<file path="src/rtl/issue_scoreboard.sv">
// Issue-stage hazard scoreboard for a dual-issue pipeline: gates slot issue on load/mul bubbles
// and a single outstanding divide. Optional perf counters are enabled by SCOREBOARD_PERF_EN.
module issue_scoreboard #(
  parameter int unsigned NREG      = 32,
  parameter int unsigned LD_BUBBLE = 1
) (
  input  logic        clk_i,
  input  logic        rstn_i,
  input  logic        flush_i,
  input  logic        pipe_stall_i,
  input  logic        in_valid0_i,
  input  logic        in_valid1_i,
  input  logic [4:0]  eu0_rj_i,
  input  logic [4:0]  eu0_rk_i,
  input  logic [4:0]  eu0_rd_i,
  input  logic [4:0]  eu1_rj_i,
  input  logic [4:0]  eu1_rk_i,
  input  logic [4:0]  eu1_rd_i,
  input  logic        eu0_we_i,
  input  logic        eu1_we_i,
  input  logic [1:0]  eu0_cls_i,
  input  logic [1:0]  eu1_cls_i,
  input  logic        div_done_i,
  output logic        issue_fire0_o,
  output logic        issue_fire1_o,
  output logic        div_busy_o,
  output logic        div_cancel_o
`ifdef SCOREBOARD_PERF_EN
  ,
  output logic [31:0] perf_stall_cnt_o,
  output logic [31:0] perf_split_cnt_o
`endif
);

  localparam int unsigned CntW = (LD_BUBBLE < 2) ? 1 : $clog2(LD_BUBBLE + 1);
  localparam logic [CntW-1:0] LdSet = CntW'(LD_BUBBLE);
  localparam logic [1:0] ClsLdMul = 2'd1;
  localparam logic [1:0] ClsDiv   = 2'd2;

  typedef enum logic {StIdle, StBusy} div_st_e;

  div_st_e         div_st_q, div_st_d;
  logic [4:0]      div_rd_q, div_rd_d;
  logic [CntW-1:0] cnt_q [NREG];
  logic [CntW-1:0] cnt_d [NREG];

  logic            busy;
  logic [NREG-1:0] pend_vec;
  logic            hz0, hz1, raw01, struct01, waw01;
  logic            fire0, fire1;
  logic            heavy0, heavy1;
  logic            wr0, wr1;

  assign busy = (div_st_q == StBusy);

  assign pend_vec[0] = 1'b0;
  for (genvar g = 1; g < NREG; g++) begin : g_pend
    assign pend_vec[g] = (cnt_q[g] != '0) || (busy && (div_rd_q == 5'(g)));
  end

  assign hz0 = pend_vec[eu0_rj_i] || pend_vec[eu0_rk_i] ||
               (eu0_we_i && (eu0_rd_i != 5'd0) && busy && (eu0_rd_i == div_rd_q)) ||
               ((eu0_cls_i == ClsDiv) && busy);
  assign hz1 = pend_vec[eu1_rj_i] || pend_vec[eu1_rk_i] ||
               (eu1_we_i && (eu1_rd_i != 5'd0) && busy && (eu1_rd_i == div_rd_q)) ||
               ((eu1_cls_i == ClsDiv) && busy);

  assign heavy0   = (eu0_cls_i == ClsLdMul) || (eu0_cls_i == ClsDiv);
  assign heavy1   = (eu1_cls_i == ClsLdMul) || (eu1_cls_i == ClsDiv);
  assign raw01    = eu0_we_i && (eu0_rd_i != 5'd0) &&
                    ((eu1_rj_i == eu0_rd_i) || (eu1_rk_i == eu0_rd_i));
  assign struct01 = heavy0 && heavy1;
  // Pair WAW only matters when slot 0 is the late (exe2) producer.
  assign waw01    = (eu0_cls_i == ClsLdMul) && eu0_we_i && eu1_we_i &&
                    (eu0_rd_i == eu1_rd_i) && (eu0_rd_i != 5'd0);

  assign fire0 = in_valid0_i && !hz0 && !pipe_stall_i && !flush_i;
  assign fire1 = fire0 && in_valid1_i && !hz1 && !raw01 && !struct01 && !waw01;

  assign issue_fire0_o = fire0;
  assign issue_fire1_o = fire1;
  assign div_busy_o    = busy;
  assign div_cancel_o  = flush_i && busy;

  assign wr0 = fire0 && eu0_we_i && (eu0_rd_i != 5'd0) && (eu0_cls_i != ClsDiv);
  assign wr1 = fire1 && eu1_we_i && (eu1_rd_i != 5'd0) && (eu1_cls_i != ClsDiv);

  // Slot 1 writes last so it wins on a shared rd.
  always_comb begin
    cnt_d = cnt_q;
    if (flush_i) begin
      for (int i = 0; i < int'(NREG); i++) cnt_d[i] = '0;
    end else if (!pipe_stall_i) begin
      for (int i = 1; i < int'(NREG); i++) begin
        if (cnt_q[i] != '0) cnt_d[i] = cnt_q[i] - CntW'(1);
      end
      if (wr0) cnt_d[eu0_rd_i] = (eu0_cls_i == ClsLdMul) ? LdSet : '0;
      if (wr1) cnt_d[eu1_rd_i] = (eu1_cls_i == ClsLdMul) ? LdSet : '0;
    end
  end

  always_comb begin
    div_st_d = div_st_q;
    div_rd_d = div_rd_q;
    if (flush_i) begin
      div_st_d = StIdle;
    end else if (busy) begin
      if (div_done_i) div_st_d = StIdle;
    end else if (fire0 && (eu0_cls_i == ClsDiv)) begin
      div_st_d = StBusy;
      div_rd_d = eu0_we_i ? eu0_rd_i : 5'd0;
    end else if (fire1 && (eu1_cls_i == ClsDiv)) begin
      div_st_d = StBusy;
      div_rd_d = eu1_we_i ? eu1_rd_i : 5'd0;
    end
  end

  always_ff @(posedge clk_i or negedge rstn_i) begin
    if (!rstn_i) begin
      for (int i = 0; i < int'(NREG); i++) cnt_q[i] <= '0;
      div_st_q <= StIdle;
      div_rd_q <= 5'd0;
    end else begin
      cnt_q    <= cnt_d;
      div_st_q <= div_st_d;
      div_rd_q <= div_rd_d;
    end
  end

`ifdef SCOREBOARD_PERF_EN
  logic [31:0] stall_cnt_q, split_cnt_q;
  logic        stall_inc, split_inc;

  assign stall_inc = in_valid0_i && !fire0 && !pipe_stall_i && !flush_i;
  assign split_inc = fire0 && in_valid1_i && !fire1;

  always_ff @(posedge clk_i or negedge rstn_i) begin
    if (!rstn_i) begin
      stall_cnt_q <= '0;
      split_cnt_q <= '0;
    end else begin
      if (stall_inc && (stall_cnt_q != '1)) stall_cnt_q <= stall_cnt_q + 32'd1;
      if (split_inc && (split_cnt_q != '1)) split_cnt_q <= split_cnt_q + 32'd1;
    end
  end

  assign perf_stall_cnt_o = stall_cnt_q;
  assign perf_split_cnt_o = split_cnt_q;
`endif

endmodule

</file>
<file path="config.mk">
export PLATFORM = asap7
export DESIGN_NAME = issue_scoreboard
export DESIGN_NICKNAME = d
export VERILOG_FILES = /design/src/rtl/issue_scoreboard.sv
export SDC_FILE = /design/constraint.sdc
export NUM_CORES = 1
export LEC_CHECK = 0
export BUFFER_PORTS_ARGS = -buffer_cell BUFx2_ASAP7_75t_R
export CAP_MARGIN = 25
export CORE_ASPECT_RATIO = 0.6
export CORE_UTILIZATION = 34
export CORNER = TC
export CTS_BUF_LIST = BUFx16f_ASAP7_75t_R
export DETAILED_ROUTE_END_ITERATION = 16
export GPL_TIMING_DRIVEN = 0
export PLACE_DENSITY_LB_ADDON = 0.12
export RECOVER_POWER = 25
export SLEW_MARGIN = 20
export SYNTH_ARGS = -nofsm -noshare
export SYNTH_HDL_FRONTEND = slang
export SYNTH_SLANG_ARGS = --single-unit
</file>
<file path="constraint.sdc">
# times in ps, capacitances in fF
create_clock -name clk_i -period 840 [get_ports clk_i]
set_clock_uncertainty 15 [all_clocks]
set_input_delay 168 -clock clk_i [delete_from_list [all_inputs] [get_ports clk_i]]
set_output_delay 168 -clock clk_i [all_outputs]
set_load 2 [all_outputs]
</file>
-- Word level (Yosys, flattened, before mapping)
Cells that the tools add are included.
- bits in registers: 38
- bits in latches: 0
- bits in writable memories: 0
- ROM bits: 0
- input port bits: 43
- memories kept: 0
- add/sub/neg operators: 31
- $mul: 0
- divide/modulo/power cells: 0
- $lt $le $gt $ge: 8
- equal/unequal tests: 43
- shift-type cells: 0
- multiplexer cells: 124
- bitwise logic cells: 4
- reductions and logical operators: 115
- operator list (kind ; number):
    32-bit 2-to-1 mux ; 6
    1-bit 2-to-1 mux ; 106
    5-bit == test, second input constant ; 16
    32-bit bitwise mux ; 2
    1-bit logical AND ; 64
    5-bit by 4-bit == test with 1-bit output, second input constant ; 8
    1-bit logical OR ; 40
    1-bit subtractor, second input constant ; 31
    5-bit == test ; 5
    5-bit by 6-bit less-than comparator with 1-bit output, second input constant ; 4
    1-bit binary-select mux with 5-bit select ; 4
    5-bit by 3-bit == test with 1-bit output, second input constant ; 4
    5-bit 2-to-1 mux ; 4
    6-bit greater-or-equal comparator, second input constant ; 2
    6-bit by 1-bit less-than comparator with 1-bit output, second input constant ; 2
    5-bit inverter with 6-bit output ; 2
    1-bit demux with 5-bit select ; 2
    5-bit by 2-bit == test with 1-bit output, second input constant ; 2
    5-bit nonzero test ; 2
    1-bit zero test ; 7
    2-bit inequality test, second input constant ; 3
    5-bit by 1-bit == test with 1-bit output, second input constant ; 1
    2-bit by 1-bit == test with 1-bit output, second input constant ; 2
    2-bit == test, second input constant ; 2
    3 further kinds ; 4

-- Logic depth before layout (Yosys ltp)
Gate-level depths: netlist (run 1).
- depth in word-level cells: 23
- gate-level depth with buffers: 14
- depth with buffers taken out: 10

-- Worst setup path after synthesis (run 1)
OpenSTA, ideal clock, no wires.
- path kind: input-to-output
- start: input port eu0_rk_i[0]
- end: output port issue_fire1_o
- arrival: 476.6 ps
- data required time: 657.0 ps
- slack: 180.4 ps
- stages on the path: 12
- path buffers: 4
- cells stage by stage: INVx1 BUFx2 AND2x2 AO32x1 OA211x2 AO31x2 OA211x2 AND3x1 BUFx6f AND3x2 BUFx4f BUFx6f
- longest elaborated chain between the ends: 14
- RTL lines (item ; RTL line ; RTL):
    start: declaration ; 14 ; input logic [4:0] eu0_rk_i,
    1-bit binary-select mux with 5-bit select ; 61 ; assign hz0 = pend_vec[eu0_rj_i] || pend_vec[eu0_rk_i] ||
    1-bit 2-to-1 mux (not written as such) ; 61 ;
    1-bit logical OR (2 in a row) ; 61 ;
    1-bit logical OR ; 62 ; (eu0_we_i && (eu0_rd_i != 5'd0) && busy && (eu0_rd_i == div_rd_q)) ||
    1-bit zero test ; 77 ; assign fire0 = in_valid0_i && !hz0 && !pipe_stall_i && !flush_i;
    1-bit logical AND (3 in a row) ; 77 ;
    named net issue_fire0_o ; 24 ; output logic issue_fire0_o,
    1-bit logical AND (5 in a row) ; 78 ; assign fire1 = fire0 && in_valid1_i && !hz1 && !raw01 && !struct01 && !waw01;
    end: declaration ; 25 ; output logic issue_fire1_o,
The timed path passes the listed nets, and every way through them passes these cells. The select of a mux whose other input is x is not followed.

-- Worst setup path in the final report (run 1)
- start: input port eu0_rk_i[0]
- end: output port issue_fire1_o
- longest elaborated chain between the ends: 14
- RTL lines (item ; RTL line):
    1-bit binary-select mux with 5-bit select ; 61
    1-bit 2-to-1 mux (not written as such) ; 61
    1-bit logical OR (2 in a row) ; 61
    1-bit logical OR ; 62
    1-bit zero test ; 77
    1-bit logical AND (3 in a row) ; 77
    1-bit logical AND (5 in a row) ; 78
Every way passes these cells. The select of a mux whose other input is x is not followed.

==> flow_metrics.py, run 1 <==
metrics = {
    "outcome": {
        "status": "completed",
    },
    "route": {
        "wire_per_inst_um": 3.57,
        "dr_total_vias": 7678,
        "drc": 0,
        "finalWirelength_mm": 2.91,
        "dr_wl_m4_um": 545,
        "vias_per_cell": 9.42,
        "antenna_left": 0,
        "first_pass_iters": 4,
        "route.m3.wl_mm": 1.11,
        "wirelength_m2_mm": 1.21,
        "drtIter0Drc": 291,
    },
    "grt": {
        "track_usage_pct": 12.0,
        "grt_pass1_wl_mm": 4.11,
        "grt_overflow": 0,
        "grt_max_degree": 38,
        "grt_pass1_vias": 6367,
    },
    "worst_setup_path": {
        "worstPathArrival_ps": 576,
        "endpoint_kind": "primary output",
        "path_class": "in2out",
        "setup.worst_path.start_class": "input pin",
        "worstPathMaxFanout": 10,
        "crit_required_ps": 657,
    },
    "cts": {
        "h-tree-depth": 2,
        "clk_pin_slew_ps": 12,
        "cts.root.buffer_cell": "BUFx16f",
        "ctsHoldBuffers": 0,
        "clockBufferDepth": 2,
        "post_cts_resize_count": 0,
        "clkSinkCount": 37,
        "clock_latency_ps": 43,
        "cts_buffers": 5,
        "cts_tree": "built",
        "postCtsSetupBuffers": 0,
    },
    "synth": {
        "yosysSeqAreaShare_pct": 18.3,
        "synth_area_um2": 76.5,
        "yosys-top-cells-count": "AND3x1, AND2x2, INVx1, BUFx2",
        "yosysMostFrequentCell": "AND3x1",
        "yosysUniqueCellTypes": 40,
        "synth_area_leaders": "DFFASRHQNx1, AND3x1, AND2x2, BUFx2, AND4x1",
        "synth_cells": 653,
        "yosysWarnings": 1,
        "synth-main-ff-cell": "DFFASRHQNx1",
        "syn_area_per_cell_um2": 0.117,
        "synth.top_cell.area_share_pct": 18.3,
        "async_reset_ff_share_pct": 100,
        "synth_seq_cells": 37,
        "synth_largest_area_cell": "DFFASRHQNx1",
    },
    "layout": {
        "multiInputGateArea_um2": 56.0,
        "nFillCells": 1133,
        "seqCellArea_um2": 14.0,
        "syn_to_final_growth_pct": 10.9,
        "fin_nets": 773,
        "fin_util_pct": 38.7,
        "drive_gt1_share_pct": 33.7,
        "antennaDiodeCount": 0,
    },
    "placement": {
        "port-buffer-count": 34,
        "place_congestion": 0.651,
        "pre_cts_ws_ps": 90.1,
        "dpl.hpwl_mm": 2.29,
    },
    "timing": {
        "layout_setup_ws_ps": 80.9,
        "rsz0062_at_grt": "no",
        "whs_ps": 46.7,
        "slew_violations": 0,
        "hold_viol_final": 0,
        "worst_pin_slew_ps": 186,
        "max_freq_mhz": 1320,
        "slew_headroom_pct": 41.9,
        "setup_tns_ps": 0,
        "setup_violations": 0,
        "period_share_pct": 90.4,
        "layout_min_cycle_time_ps": 759,
    },
    "floorplanning": {
        "io-pin-count": 47,
        "core_um2": 219,
        "die_h_um": 13.6,
        "dieArea_um2": 291,
        "fp-row-count": 42,
        "dieWidth_um": 21.4,
        "initial_core_util_pct": 34.9,
    },
    "pwr": {
        "cellLeakagePower_nw": 62.0,
        "power_density_mw_per_mm2": 2420,
        "power_mw": 0.205,
        "ir_worst_vdd_uv": 967,
    },
    "hold_path": {
        "worstHoldPathType": "reg2reg",
    },
    "job": {
        "cap_violations": 0,
    },
}
## cell families (layout without fill, tap and decap cells)
logic type	Yosys count	in the layout	synth area share (%)
flip-flops	37	37	18.3
AND/OR/NAND/NOR	303	303	37.5
other	1	37	0.0572
XOR/XNOR	25	25	5.24
buffers and inverters	104	146	8.44
AO/OA/AOI/OAI	183	183	30.4
## critical path: stages
cell and delay [ps]:
BUFx2 24, INVx1 30, BUFx2 42, AND2x2 26
AO32x1 24, OA211x2 28, AO31x2 21, OA211x2 36
AND3x1 31, BUFx6f 20, AND3x2 36, BUFx4f 29
BUFx6f 28, BUFx2 25
## registers in the layout (all words and copies together), names as in the netlist
register / count
div_busy_o: 1
div_rd_q: 5
cnt_q: 31
## through the flow
stage,instance area [um^2],instances
6_report,84.8,815
5_1_grt,84.8,815
4_1_cts,84.8,815
3_5_place_dp,83.0,807
3_3_place_gp,83.0,807
2_1_floorplan,78.1,689
## power by group
| group | internal (mW) | switching, mW | total (mW) |
|---|---|---|---|
| logic | 0.0392 | 0.0581 | 0.0973 |
| registers | 0.0362 | 0.00460 | 0.0408 |
| clock network | 0.0424 | 0.0244 | 0.0668 |
| total | 0.118 | 0.0871 | 0.205 |
## final timing paths
path                             start             to  slack [ps]  depth (start not counted)
min in group asynchronous       rstn_i      cnt_q[18]         143                          1
max in group asynchronous       rstn_i       cnt_q[1]         627                          1
hold reg to reg              cnt_q[21]      cnt_q[21]          47                          1
setup / recovery           eu0_rk_i[0]  issue_fire1_o          81                         14
setup reg to reg           div_rd_q[4]      cnt_q[28]         282                         13
hold / removal               cnt_q[21]      cnt_q[21]          47                          1
## cells in the final DEF, fill, tap and decap left out, drive strengths merged
master and n:
AND2 67, AOI21 20, OA21 10, OA31 2
OR2 12, AOI211 7, AOI221 3, AO221 22
OAI22 11, AND3 77, DFFASRHQN 37, AO32 17
OA22 6, NOR2 12, AO21 37, OR3 19
OR5 12, OR4 15, OAI21 2, OA211 12
OA33 9, AO211 1, TIEHI 37, AO31 1
BUF 95, NAND3 9, AND5 17, XOR2 10
AO22 9, XNOR2 15, INV 51, OA221 1
NAND2 31, AOI22 12, AND4 32, AO33 1
## layer usage
layer / GRT usage, % / share of wire, %
M2: 32.7 / 42
M3: 18.8 / 38
M4: 6.27 / 19
M5: 0.972 / 1.1
M6: 0 / 0.58
M7: 0 / 0
## final cells by class
cell class / instances / area share [%]
clock inverters: 3 / 0.258
plain buffers: 56 / 5.14
flip-flops and latches: 37 / 16.5
inverters: 48 / 2.48
clock buffers: 5 / 1.89
repair buffers: 34 / 2.92
well taps: 84 / 2.89
multi-input cells: 511 / 66.0
tie cells: 37 / 1.91
Power figures use the tool's default switching activity.
==> run 2: changes to the inputs <==
--- a/config.mk
+++ b/config.mk
@@ -10,7 +10,6 @@
 export CORE_ASPECT_RATIO = 0.6
 export CORE_UTILIZATION = 34
 export CORNER = TC
-export CTS_BUF_LIST = BUFx16f_ASAP7_75t_R
 export DETAILED_ROUTE_END_ITERATION = 16
 export GPL_TIMING_DRIVEN = 0
 export PLACE_DENSITY_LB_ADDON = 0.12
==> flow_metrics.py, run 2 (synthesis results as in run 1) <==
metrics = {
    "hold_path": {
        "worstHoldPathType": "reg2reg",
        "worst_hold_path.endpoint": "cnt_q[12]",
        "min_from": "cnt_q[12]",
        "hold_path_depth": 1,
    },
    "grt": {
        "grt_pass1_vias": 6351,
        "grt_max_degree": 38,
        "track_usage_pct": 12.0,
        "grt_pass1_wl_mm": 4.10,
        "grt_overflow": 0,
    },
    "route": {
        "dr_total_vias": 7778,
        "antenna_left": 0,
        "drc": 0,
        "wire_per_inst_um": 3.58,
        "vias_per_cell": 9.54,
        "drtIter0Drc": 288,
        "first_pass_iters": 4,
        "finalWirelength_mm": 2.92,
    },
    "layout": {
        "regMostFlops": "cnt_q",
        "syn_to_final_growth_pct": 9.61,
        "largest_reg_flops": 31,
        "fin_nets": 773,
        "final_cell_mix": "BUFx2, AND3x1, AND2x2",
        "drive_gt1_share_pct": 33.7,
        "fin_util_pct": 38.2,
        "antennaDiodeCount": 0,
        "layout_commonest_cell": "BUFx2",
    },
    "worst_setup_path": {
        "cp-startpoint": "eu0_rk_i[0]",
        "critPathMostFrequentCell": "BUFx2",
        "worstPathMaxFanout": 10,
        "crit_slowest_cell": "BUFx2",
        "setup.worst_path.start_class": "input pin",
        "path_cells": "BUFx2 -> INVx1 -> BUFx2 -> AND2x2 -> AO32x1 -> OA211x2 -> AO31x2 -> OA211x2 -> AND3x1 -> BUFx6f -> AND3x2 -> BUFx4f -> BUFx6f -> BUFx2",
        "worstRegToRegCells": 13,
        "endpoint_kind": "primary output",
        "rrSetupSlack_ps": 277,
        "rr_startpoint": "div_rd_q[4]",
        "worstPathArrival_ps": 580,
        "rr_endpoint": "cnt_q[28]",
        "path_class": "in2out",
        "crit_required_ps": 657,
        "critPathMaxStageDelay_ps": 42,
    },
    "placement": {
        "place_congestion": 0.651,
        "port-buffer-count": 34,
        "dpl.hpwl_mm": 2.29,
    },
    "floorplanning": {
        "core_um2": 219,
        "fp-row-count": 42,
        "dieArea_um2": 291,
        "initial_core_util_pct": 34.9,
        "io-pin-count": 47,
        "dieWidth_um": 21.4,
        "die_h_um": 13.6,
    },
    "cts": {
        "ctsHoldBuffers": 0,
        "clockBufferDepth": 2,
        "cts.root.buffer_cell": "BUFx4",
        "clkSinkCount": 37,
        "clk_pin_slew_ps": 23,
        "cts_buffers": 5,
        "clock_latency_ps": 60,
        "cts_tree": "built",
        "post_cts_resize_count": 0,
        "h-tree-depth": 2,
        "postCtsSetupBuffers": 0,
    },
    "pwr": {
        "cellLeakagePower_nw": 60.2,
        "ir_worst_vdd_uv": 745,
        "power_density_mw_per_mm2": 2080,
    },
    "timing": {
        "whs_ps": 45.5,
        "rsz0062_at_grt": "no",
        "hold_viol_final": 0,
        "setup_tns_ps": 0,
        "setup_violations": 0,
        "layout_min_cycle_time_ps": 763,
        "worst_pin_slew_ps": 184,
        "max_freq_mhz": 1310,
        "period_share_pct": 90.9,
        "slew_headroom_pct": 42.5,
        "slew_violations": 0,
    },
    "job": {
        "cap_violations": 0,
    },
    "outcome": {
        "status": "completed",
    },
}
## run 2: metrics by stage
step / worst slack [ps] / cells / instance area (um^2) / total power [mW]
floorplan: 180 / 689 / 78.1 / 0.118
global placement: 88.4 / 807 / 83.0 / 0.136
detailed placement: 90.1 / 807 / 83.0 / 0.137
CTS: 88.7 / 815 / 83.8 / 0.172
global route: 70.1 / 815 / 83.8 / 0.179
finish: 76.8 / 815 / 83.8 / 0.175
## run 2: worst max path at each step
stage / to / slack [ps] / cells past startpoint
after CTS: issue_fire1_o / 89 / 14
after floorplan: issue_fire1_o / 180 / 12
final: issue_fire1_o / 77 / 14
after global routing: issue_fire1_o / 70 / 13
after global placement: issue_fire1_o / 88 / 14
after detailed placement: issue_fire1_o / 90 / 14
## run 2: power by group
group          switching [mW]  total, mW  internal (mW)
Sequential            0.00461     0.0404         0.0358
Clock                  0.0205     0.0363         0.0158
Combinational          0.0587     0.0979         0.0392
## run 2: area by class of cell
type	count	area (um^2)
Multi-Input combinational cell	511	56.0
Clock inverter	2	0.160
Tie cell	37	1.62
Inverter	48	2.10
Timing Repair Buffer	34	2.48
Fill cell	1133	135
Clock buffer	6	0.685
Tap cell	84	2.45
Sequential cell	37	14.0
Buffer	56	4.36
## run 2: worst max-delay path: cells and delay by family
family,cells,cell delay [ps]
AND/OR/NAND/NOR,3,94
AO/OA/AOI/OAI,4,110
buffers and inverters,7,198
## run 2: routing by layer
layer | track usage (%) | vias to the layer above | wire, um
M7 | 0 | - | 0
M5 | 1.06 | 16 | 29
M1 | - | 2616 | -
M3 | 18.7 | 849 | 1110
M4 | 6.30 | 73 | 524
M6 | 0 | 0 | 13
M2 | 32.8 | 4224 | 1240
==> run 3: changes to the inputs <==
--- a/config.mk
+++ b/config.mk
@@ -14,6 +14,7 @@
 export GPL_TIMING_DRIVEN = 0
 export PLACE_DENSITY_LB_ADDON = 0.12
 export RECOVER_POWER = 25
+export REMOVE_ABC_BUFFERS = 1
 export SLEW_MARGIN = 20
 export SYNTH_ARGS = -nofsm -noshare
 export SYNTH_HDL_FRONTEND = slang
==> flow_metrics.py, run 3 (synthesis results as in run 1) <==
metrics = {
    "outcome": {
        "status": "completed",
    },
    "floorplanning": {
        "dieWidth_um": 21.4,
        "die_h_um": 13.6,
        "core_um2": 219,
        "dieArea_um2": 291,
        "io-pin-count": 47,
        "initial_core_util_pct": 34.9,
        "fp-row-count": 42,
    },
    "worst_setup_path": {
        "path_class": "in2out",
        "crit_slowest_cell": "OA211x2",
        "endpoint_kind": "primary output",
        "path_cells": "BUFx2 -> INVx1 -> OA211x2 -> OA211x2 -> OR4x1 -> OA211x2 -> AND3x1 -> AND3x4 -> BUFx2",
        "setup.worst_path.start_class": "input pin",
        "critPathMaxStageDelay_ps": 67,
        "rr_endpoint": "cnt_q[5]",
        "worstRegToRegCells": 10,
        "rrSetupSlack_ps": 219,
        "rr_startpoint": "div_rd_q[0]",
        "crit_path_end": "issue_fire1_o",
        "worstPathMaxFanout": 41,
        "worstPathArrival_ps": 625,
        "crit_required_ps": 657,
        "critPathMostFrequentCell": "OA211x2",
        "cp-startpoint": "eu0_rj_i[0]",
    },
    "route": {
        "dr_wl_m4_um": 427,
        "finalWirelength_mm": 2.77,
        "route.m3.wl_mm": 1.11,
        "first_pass_iters": 4,
        "vias_per_cell": 9.82,
        "wirelength_m2_mm": 1.19,
        "dr_total_vias": 7571,
        "drc": 0,
        "wire_per_inst_um": 3.60,
        "antenna_left": 0,
        "drtIter0Drc": 353,
    },
    "hold_path": {
        "worstHoldPathType": "reg2reg",
    },
    "layout": {
        "regMostFlops": "cnt_q",
        "fin_nets": 729,
        "antennaDiodeCount": 0,
        "nFillCells": 1117,
        "drive_gt1_share_pct": 29.4,
        "syn_to_final_growth_pct": 5.20,
        "stdcell_count": 771,
        "final_cell_mix": "AND3x1, AND2x2, INVx1",
        "layout_commonest_cell": "AND3x1",
        "largest_reg_flops": 31,
    },
    "timing": {
        "worst_pin_slew_ps": 246,
        "setup_tns_ps": 0,
        "rsz0062_at_grt": "no",
        "hold_viol_final": 0,
        "setup_violations": 0,
        "max_freq_mhz": 1240,
        "layout_min_cycle_time_ps": 808,
        "period_share_pct": 96.2,
        "slew_violations": 0,
        "slew_headroom_pct": 23.0,
    },
    "grt": {
        "grt_pass1_wl_mm": 3.93,
        "track_usage_pct": 11.3,
        "grt_max_degree": 42,
        "grt_overflow": 0,
        "grt_pass1_vias": 6119,
    },
    "cts": {
        "clkSinkCount": 37,
        "cts_tree": "built",
        "clk_pin_slew_ps": 25,
        "cts_buffers": 5,
        "h-tree-depth": 2,
        "clock_latency_ps": 60,
        "cts.root.buffer_cell": "BUFx4",
        "clockBufferDepth": 2,
        "postCtsSetupBuffers": 0,
    },
    "job": {
        "cap_violations": 0,
    },
    "placement": {
        "port-buffer-count": 46,
        "dpl.hpwl_mm": 2.09,
        "dp_cells": 763,
        "place_congestion": 0.629,
    },
    "pwr": {
        "power_mw": 0.170,
        "cellLeakagePower_nw": 55.4,
        "power_density_mw_per_mm2": 2110,
        "ir_worst_vdd_uv": 907,
    },
}
==> run 3: area by class of cell <==
class                           count  area (um^2)  share of cell area, %
Clock buffer                        6        0.714                  0.888
Clock inverter                      2        0.146                  0.181
Inverter                           48         2.10                   2.61
Multi-Input combinational cell    511         56.1                   69.7
Sequential cell                    37         14.0                   17.4
Tap cell                           84         2.45                   3.04
Tie cell                           37         1.62                   2.01
Timing Repair Buffer               46         3.35                   4.17
==> run 3: metrics by stage <==
stage | util, % | area [um^2] | setup WS (ps) | hold slack, ps
detailed placement | 36.3 | 79.5 | 6.51 | 47.2
global route | 36.7 | 80.5 | 25.3 | 47.1
CTS | 36.7 | 80.4 | 5.79 | 46.4
floorplan | - | 73.7 | 159 | 39.7
finish | 36.7 | 80.5 | 31.6 | 45.8
global placement | 36.3 | 79.5 | 7.99 | 46.8
==> run 3: worst min path at each step <==
stage | start | cells after the start | slack (ps) | end
3_3_place_gp | cnt_q[21] | 1 | 47 | cnt_q[21]
6_report | cnt_q[21] | 1 | 46 | cnt_q[21]
5_1_grt | cnt_q[21] | 1 | 47 | cnt_q[21]
2_1_floorplan | cnt_q[12] | 1 | 40 | cnt_q[12]
3_5_place_dp | cnt_q[21] | 1 | 47 | cnt_q[21]
4_1_cts | cnt_q[21] | 1 | 46 | cnt_q[21]
==> run 3: where the power goes <==
part / total [mW] / switching [mW] / internal (mW)
Sequential: 0.0470 / 0.0112 / 0.0358
Clock: 0.0376 / 0.0208 / 0.0167
Combinational: 0.0851 / 0.0504 / 0.0347
Total: 0.170 / 0.0824 / 0.0872
==> run 3: repair_timing <==
item                                   in CTS  in global routing
setup endpoints to repair                   0                  1
resized for setup                           0                  1
hold buffers                                0                  0
endpoints found under the hold margin       0                  0
==> run 3: worst max-delay path: cells and delay by family <==
family	cells	cell delay (ps)
buf+inv	3	144
compound gates	3	145
simple gates	3	129
==> run 3: metal layers <==
metal | track usage, % | share of wire (%)
M2 | 30.6 | 43
M3 | 18.4 | 40
M4 | 5.08 | 15
M5 | 1.16 | 1.5
M6 | 0 | 0.14
M7 | 0 | 0
